### src/rtl/mips_mem_pkg.sv
// Shared definitions for the MIPS memory responder and its program loader.
package mips_mem_pkg;

    typedef enum logic [1:0] {
        ST_LOAD    = 2'd0,
        ST_RELEASE = 2'd1,
        ST_RUN     = 2'd2
    } state_e;

    localparam int unsigned IMEM_WORDS_DEF = 64;
    localparam int unsigned DMEM_BYTES_DEF = 256;
    localparam int unsigned BYTE_CNT_W     = 2;
    localparam int unsigned WORD_IDX_W     = 6;

endpackage

### src/rtl/mips_mem_loader.sv
// Program loader: assembles big-endian bytes into words, writes them into
// instruction memory, and sequences LOAD -> RELEASE -> RUN for the core reset.
module mips_mem_loader
    import mips_mem_pkg::*;
#(
    parameter int unsigned IMEM_WORDS = IMEM_WORDS_DEF
) (
    input  logic                  clk,
    input  logic                  rst,
    input  logic                  load_valid,
    input  logic [7:0]            load_data,
    input  logic                  load_last,
    output logic                  load_ready,
    output logic                  core_rst,
    output state_e                state,
    output logic                  imem_we,
    output logic [WORD_IDX_W-1:0] imem_waddr,
    output logic [31:0]           imem_wdata
);

    state_e                state_q, state_d;
    logic [BYTE_CNT_W-1:0] byte_cnt_q, byte_cnt_d;
    logic [WORD_IDX_W-1:0] word_idx_q, word_idx_d;
    logic [31:0]           asm_q, asm_d;
    logic                  load_ready_q, load_ready_d;
    logic                  core_rst_q, core_rst_d;
    logic [31:0]           merged;
    logic                  accept;

    // Slots not yet filled are still zero, so a short final word is zero-padded.
    assign merged = asm_q | ({load_data, 24'h0} >> {byte_cnt_q, 3'b000});
    assign accept = load_valid && load_ready_q && !rst;

    always_comb begin
        state_d    = state_q;
        byte_cnt_d = byte_cnt_q;
        word_idx_d = word_idx_q;
        asm_d      = asm_q;
        imem_we    = 1'b0;
        imem_waddr = word_idx_q;
        imem_wdata = merged;
        unique case (state_q)
            ST_LOAD: begin
                if (accept) begin
                    if (byte_cnt_q == BYTE_CNT_W'(3) || load_last) begin
                        imem_we    = 1'b1;
                        asm_d      = '0;
                        byte_cnt_d = '0;
                        if (load_last || word_idx_q == WORD_IDX_W'(IMEM_WORDS - 1)) begin
                            state_d = ST_RELEASE;
                        end else begin
                            word_idx_d = word_idx_q + WORD_IDX_W'(1);
                        end
                    end else begin
                        asm_d      = merged;
                        byte_cnt_d = byte_cnt_q + BYTE_CNT_W'(1);
                    end
                end
            end
            ST_RELEASE: state_d = ST_RUN;
            ST_RUN:     state_d = ST_RUN;
            default:    state_d = ST_LOAD;
        endcase
        load_ready_d = (state_d == ST_LOAD);
        core_rst_d   = (state_d != ST_RUN);
    end

    always_ff @(posedge clk) begin
        if (rst) begin
            state_q      <= ST_LOAD;
            byte_cnt_q   <= '0;
            word_idx_q   <= '0;
            asm_q        <= '0;
            load_ready_q <= 1'b1;
            core_rst_q   <= 1'b1;
        end else begin
            state_q      <= state_d;
            byte_cnt_q   <= byte_cnt_d;
            word_idx_q   <= word_idx_d;
            asm_q        <= asm_d;
            load_ready_q <= load_ready_d;
            core_rst_q   <= core_rst_d;
        end
    end

    assign load_ready = load_ready_q;
    assign core_rst   = core_rst_q;
    assign state      = state_q;

endmodule

### src/rtl/mips_mem.sv
// Memory responder for the core: registered instruction fetch, byte-wide data
// memory, and the program loader that fills instruction memory before release.
module mips_mem
    import mips_mem_pkg::*;
#(
    parameter int unsigned IMEM_WORDS = IMEM_WORDS_DEF,
    parameter int unsigned DMEM_BYTES = DMEM_BYTES_DEF
) (
    input  logic        clk,
    input  logic        rst,
    input  logic [7:0]  mem_i_addr,
    output logic [31:0] mem_i,
    input  logic [7:0]  mem_rw_addr,
    output logic [7:0]  mem_r,
    input  logic [7:0]  mem_w,
    input  logic        mem_w_en,
    input  logic        breq,
    input  logic        load_valid,
    input  logic [7:0]  load_data,
    input  logic        load_last,
    output logic        load_ready,
    output logic        core_rst
);

    logic [31:0]           imem_q [IMEM_WORDS];
    logic [7:0]            dmem_q [DMEM_BYTES];
    logic [31:0]           mem_i_q, mem_i_d;
    logic [7:0]            mem_r_q, mem_r_d;
    state_e                state;
    logic                  imem_we;
    logic [WORD_IDX_W-1:0] imem_waddr;
    logic [31:0]           imem_wdata;
    logic                  unused_addr_bits;

    // Fetch is word-aligned; the byte-offset bits carry no meaning here.
    assign unused_addr_bits = ^mem_i_addr[1:0];

    mips_mem_loader #(
        .IMEM_WORDS(IMEM_WORDS)
    ) u_loader (
        .clk        (clk),
        .rst        (rst),
        .load_valid (load_valid),
        .load_data  (load_data),
        .load_last  (load_last),
        .load_ready (load_ready),
        .core_rst   (core_rst),
        .state      (state),
        .imem_we    (imem_we),
        .imem_waddr (imem_waddr),
        .imem_wdata (imem_wdata)
    );

    always_comb begin
        mem_i_d = '0;
        if (state == ST_RUN) begin
            mem_i_d = imem_q[mem_i_addr[7:2]];
        end
        mem_r_d = mem_r_q;
        if (breq && !mem_w_en) begin
            mem_r_d = dmem_q[mem_rw_addr];
        end
    end

    // Memory arrays carry no reset: contents survive rst.
    always_ff @(posedge clk) begin
        if (imem_we) begin
            imem_q[imem_waddr] <= imem_wdata;
        end
        if (breq && mem_w_en) begin
            dmem_q[mem_rw_addr] <= mem_w;
        end
    end

    always_ff @(posedge clk) begin
        if (rst) begin
            mem_i_q <= '0;
            mem_r_q <= '0;
        end else begin
            mem_i_q <= mem_i_d;
            mem_r_q <= mem_r_d;
        end
    end

    assign mem_i = mem_i_q;
    assign mem_r = mem_r_q;

endmodule
### config.mk
export PLATFORM = ihp-sg13g2
export DESIGN_NAME = mips_mem
export DESIGN_NICKNAME = d
export VERILOG_FILES = /design/src/rtl/mips_mem_pkg.sv /design/src/rtl/mips_mem_loader.sv /design/src/rtl/mips_mem.sv
export SDC_FILE = /design/constraint.sdc
export NUM_CORES = 2
export LEC_CHECK = 0
export BUFFER_PORTS_ARGS = -buffer_cell sg13g2_buf_2
export CAP_MARGIN = 20
export CORE_ASPECT_RATIO = 1.75
export CORE_UTILIZATION = 25
export CTS_CLUSTER_SIZE = 7
export DETAILED_ROUTE_END_ITERATION = 10
export HOLD_SLACK_MARGIN = 0.03
export PLACE_DENSITY = 0.42
export SYNTH_ARGS = -nofsm -noshare
export SYNTH_HDL_FRONTEND = slang
export SYNTH_HIERARCHICAL = 1
export SYNTH_SLANG_ARGS = --single-unit
### constraint.sdc
create_clock -name clk -period 3.1 [get_ports clk]
set_input_delay 0.155 -clock clk [delete_from_list [all_inputs] [get_ports clk]]
set_output_delay 0.155 -clock clk [all_outputs]
set_load 0.01 [all_outputs]
-- Yosys cells after proc, flatten, opt, wreduce, memory -nomap -nowiden
Memory sizes are Yosys's and may differ from the RTL's. A register that Yosys moved wholly into a read port is not among the register bits.
Cells that the tools add are included.
- bitwise operators: 3
- reductions and logical operators: 14
- multipliers: 0
- add/sub/neg operators: 2
- shift operators: 1
- muxes and demuxes: 13
- divide/modulo/power cells: 0
- equality and inequality tests: 5
- $lt $le $gt $ge: 0
- operator list (kind ; count):
    two-way mux 32 bit ; 1
    OR 32 bit ; 1
    >> shifter 32 x 5 -> 32 bit ; 1
    two-way mux 2 bit ; 4
    two-way mux 1 bit ; 7
    adder 6 x 1 -> 6 bit, second input constant ; 1
    == test 6 bit, second input constant ; 1
    == test 2 bit, second input constant ; 2
    logical AND 1 bit ; 4
    logical NOT 2 bit ; 2
    one-hot mux 2 bit (2 select lines) ; 1
    AND reduction 4 bit ; 1
    OR reduction 2 bit ; 2
    adder 2 x 1 -> 2 bit, second input constant ; 1
    == test 2 x 1 -> 1 bit, second input constant ; 1
    logical NOT 1 bit ; 2
    logical OR 1 bit ; 2
    inequality test 2 bit, second input constant ; 1
    NOT 1 bit ; 2
    AND reduction 2 bit ; 1
- logic and storage cells: 46
- RAM bits: 4096
- latch bits: 0
- output and inout port bits: 42
- memories kept: 2
- memory bits (read-only): 0
- bits in registers: 44
- memory list (name ; words ; width ; read ports ; clocked after Yosys merged registers in ; wr ports ; line ; source):
    dmem_q ; 256 ; 8 ; 1 ; 1 ; 1 ; mips_mem.sv:26 ; logic [7:0] dmem_q [DMEM_BYTES];
    imem_q ; 64 ; 32 ; 1 ; 1 ; 1 ; mips_mem.sv:25 ; logic [31:0] imem_q [IMEM_WORDS];

-- Logic depth before layout (Yosys ltp)
- depth after elaboration: 7
- depth in mapped cells: 12
- depth with buffers taken out: 7

-- Modules after synthesis
Netlist, hierarchy kept.
- by module, submodules not included (module ; times used ; sequential area each (sq um) ; area each (sq um) ; cells each):
    mips_mem ; 1 ; 202617.7 ; 352706.0 ; 12394
    mips_mem_loader ; 1 ; 2155.5 ; 3764.9 ; 198

-- Least setup slack after synthesis
Ideal clock, no wire load.
- kind: register -> register
- start point: register u_loader.load_ready_q, in the netlist u_loader/load_ready
- end point: memory imem_q[54][10]
- buffers on the path: 4
- setup slack: 1.558 ns
- period minus slack after synthesis: 1.542 ns
- data arrival time: 1.419 ns
- setup time: 0.122 ns
- stages on the path, launching flop included: 11
- cells stage by stage: dfrbpq_1 nand2b_2 nor4_2 buf_2 nor2b_2 nand3_1 buf_4 nor2_1 buf_2 buf_2 mux2_1
- word-level cells in the longest chain between the ends: 6
- RTL lines (element ; line ; source):
    start: declaration ; mips_mem_loader.sv:25 ; logic load_ready_q, load_ready_d;
    start signal: assignment ; mips_mem_loader.sv:81 ; load_ready_q <= load_ready_d;
    logical AND 1 bit (2 in series) ; mips_mem_loader.sv:32 ; assign accept = load_valid && load_ready_q && !rst;
    two-way mux 1 bit ; mips_mem_loader.sv:44 ; if (accept) begin
    two-way mux 1 bit ; mips_mem_loader.sv:42 ; unique case (state_q)
    net imem_we ; mips_mem.sv:30 ; logic imem_we;
    two-way mux 1 bit ; mips_mem.sv:67 ; if (imem_we) begin
    two-way mux 1 bit (not written as such) ; mips_mem.sv:68 ; imem_q[imem_waddr] <= imem_wdata;
    end: declaration ; mips_mem.sv:25 ;
The timed path passes the listed nets, and every way through them passes these cells.

==> flow_summary_export.csv <==
group,metric,value,unit
logic_synthesis,synth_ff_type,"dfrbpq_1",
sta,drv_slew,0,
sta,fin_hold_ws,268,ps
clocking,cts_buffers,747,
route,antenna_left,0,
pwr,p_per_area,319,mW/mm^2
sta,finalSetupViolations,0,
floorplanning,die_y,1610,um
placed_design,hpwl,763000,um
hold_path,hold_path_startpoint,"u_loader/asm_q[6]",
pwr,p_sw_share,16.2,%
route,first_iter_violations,7081,
sta,tightest_slew,896,ps
setup_path,cp.required,3590,ps
route,vias,117954,
logic_synthesis,ys_seq_area_share,57.4,%
sta,relSlewSlack,64.3,%
setup_path,rr_worst_depth,8,
pwr,power.internal,114,mW
setup_path,reg2reg_slack,590,ps
setup_path,r2r-start,"u_loader/load_ready",
outcome,violations,"fanout limit",
floorplanning,start_util,25.1,%
route,drt-metal2-wl,596000,um
sta,drv_fanout,13,
layout,areaGrowthSynthToFinish,19.5,%
setup_path,startpoint_type,"input port",
sta,finalCriticalPeriod,2970,ps
logic_synthesis,netlist.area_leader.share,57.4,%
pwr,vdd_drop_max,0.00766,V
outcome,outcome,"finished with violations",
layout,fill_cells,90146,
route,drtPass1Iterations,6,
route,wl_metal4,44400,um
pwr,p_comb_share,3.9,%
pwr,power,136,mW
placed_design,io_buffer_count,77,
sta,finalHoldViolCount,0,
global_route,grtUsageTotal,8.00,%
floorplanning,io_pins,80,
clocking,tritoncts,"done",
setup_path,timing.rr.end,"imem_q[14][13]",
setup_path,cp_max_fo,8,
sta,fin_worst_skew,20.9,ps
logic_synthesis,synthesis.instances,12592,
route,drt-total-wl,972000,um
global_route,grt_pass1_vias,125269,
pwr,clkPwrFrac,41.3,%
setup_path,arrival,3460,ps
layout,final_nets,18441,
sta,fmax,337,MHz
clocking,clkTransAtPathRegs,30,ps
logic_synthesis,yosysUniqueCellTypes,40,
placed_design,gp_congestion,0.495,
global_route,grt_overflow_total,0,
sta,fin_tns_setup,0,ps
clocking,clockBufferDepth,5,
global_route,antenna_found_initial,101,
clocking,cts-root-buf,"buf_16",
logic_synthesis,synth.area.top_cells,"dfrbpq_1, mux2_1, mux4_1, buf_4, buf_8",
sta,rsz0062_at_grt,"false",
logic_synthesis,synth_area,0.356,mm^2
logic_synthesis,synth_warnings,4,
setup_path,path_class,"in2reg",
clocking,numClockSinks,4180,
pwr,leakagePower,65000,nW
floorplanning,design.die.area,1.51,mm^2
pwr,p_switching,22.1,mW
clocking,hold_buffers,50,
floorplanning,core-area,1.42,mm^2
floorplanning,tapcell.inserted,0,
pwr,p_seq_share,54.8,%
route,wire_per_inst,52.6,um
clocking,cts.repair.resized,0,
clocking,clk_latency,620,ps
setup_path,cp-end-kind,"register",
logic_synthesis,synth_area_leader_cell,"dfrbpq_1",
setup_path,crit_path_end,"mem_r[3]",
hold_path,hp-class,"reg2reg",
clocking,cts_setup_buffers,0,
route,viasPerCell,6.38,
setup_path,crit_start,"mem_rw_addr[3]",
logic_synthesis,syn_avg_cell_area,28.3,um^2
floorplanning,placementRows,417,
floorplanning,die_w,938,um
global_route,grt_max_degree,9,
route,routed-wl-metal3,332000,um
job,maxCapViolations,0,
layout,drive_gt1_share,9.43,%
route,remaining_drc_errors,0,
global_route,grt_pass1_wl,1300000,um
sta,finalCritPeriodShare,95.8,%
clocking,htree_levels,7,
logic_synthesis,synth-seq-cells,4180,
## routing by layer
metal / up-vias / GRT usage, % / share of wire, %
Metal4: 49 / 0.718 / 4.6
Metal5: - / 0 / 0.029
Metal2: 57302 / 22.6 / 61
Metal3: 2117 / 9.88 / 34
Metal1: 58486 / - / -
## state kept, by name, indices dropped and copies added, names as in the netlist
register / count
dmem_q: 2048
imem_q: 2048
mem_i: 32
mem_r: 8
u_loader/asm_q: 32
u_loader/byte_cnt_q: 2
u_loader/core_rst: 1
u_loader/imem_waddr: 6
u_loader/load_ready: 1
u_loader/state: 2
## cell usage in the layout (no fill, tap or decap), types with 2 or more instances in the layout
cell type      count
or2_1             21
nor2b_1           33
a21oi_1          122
tiehi           4180
mux2_1          4171
nor2_1           187
and4_1            18
dlygate4sd3_1     51
nor3_1            30
o21ai_1          140
and2_1            47
nand2b_1         175
or4_1              4
buf_1           1510
and3_1             9
nand2b_2           3
nor4_1            18
nand3b_1           5
nor4_2            11
nor2b_2            4
nand3_1          138
buf_4            168
a21o_1            48
mux4_1          1103
nand2_1          292
a221oi_1          50
nand2_2            8
buf_16           796
nor3_2             9
a22oi_1          113
nand4_1           46
buf_2            576
or3_1              5
nor2_2            54
inv_1              9
dfrbpq_1        4180
a21oi_2            2
buf_8            106
antennanp         55
## synth_stat cells (8+ instances only)
cell type,count
dfrbpq_1,4180
mux2_1,4171
mux4_1,1103
buf_1,530
buf_4,490
buf_2,316
nand2_1,292
nor2_1,187
nand2b_1,175
buf_8,172
o21ai_1,140
nand3_1,138
a21oi_1,122
a22oi_1,113
nor2_2,54
a221oi_1,50
a21o_1,48
and2_1,47
nand4_1,46
nor2b_1,33
nor3_1,30
buf_16,25
or2_1,21
and4_1,18
nor4_1,18
nor4_2,11
and3_1,9
nor3_2,9
inv_1,8
nand2_2,8
## per-stage QoR
stage                     utilization (%)  cell area (um^2)  cells  setup WS [ps]
after floorplan                         -            387000  16770           1560
after global placement               27.4            389000  17602           1.59
after detailed placement             27.4            389000  17602           37.7
after CTS                            29.9            426000  18444            296
after global routing                 29.9            426000  18461            242
final                                30.0            426000  18500            130
## worst min path at each step
stage                        endpoint  slack (ps)  cells after the start
5_1_grt        u_loader/imem_waddr[1]          30                      6
6_report            u_loader/asm_q[6]         270                      1
3_5_place_dp        u_loader/asm_q[7]         260                      1
2_1_floorplan       u_loader/asm_q[0]         250                      1
4_1_cts        u_loader/imem_waddr[1]          30                      6
3_3_place_gp        u_loader/asm_q[4]         260                      1
## cell type report
cell class,count,area [um^2],area share (%)
antenna,55,299,0.0703
clock buffer,791,35900,8.42
clock inverter,1,5.44,0.00128
inverter,10,61.7,0.0145
multi-input combinational,6867,133000,31.1
sequential,4180,205000,48.1
tie,4180,30300,7.12
timing repair buffer,2416,22200,5.21
## power by group through the flow
| stage | Sequential [mW] | Clock, mW | Combinational (mW) |
|---|---|---|---|
| final | 74.4 | 56.1 | 5.32 |
| after global routing | 74.4 | 58.6 | 5.75 |
| after CTS | 74.4 | 56.5 | 5.33 |
| after detailed placement | 75.0 | 0 | 5.27 |
| after global placement | 75.0 | 0 | 5.27 |
| after floorplan | 74.9 | 0 | 3.84 |
## cells by family (layout without fill, tap and decap cells)
kind of cell	after synthesis	in the layout	share of synthesized area, %
compound gates	475	475	1.39
xor+xnor	1	1	0.00407
buf+inv	1543	3218	5.35
flops	4180	4180	57.4
mux	5274	5274	33.0
other cells	2	4235	0.00407
simple gates	1117	1117	2.78
## worst max-delay path: stages
cell	delay, ps
dlygate4sd3_1	340
buf_2	150
buf_8	130
buf_2	150
buf_4	170
buf_2	190
buf_1	270
mux4_1	300
o21ai_1	150
a22oi_1	180
and2_1	230
a221oi_1	180
dlygate4sd3_1	410
o21ai_1	50
dlygate4sd3_1	390
(Power assumes the default switching activity.)
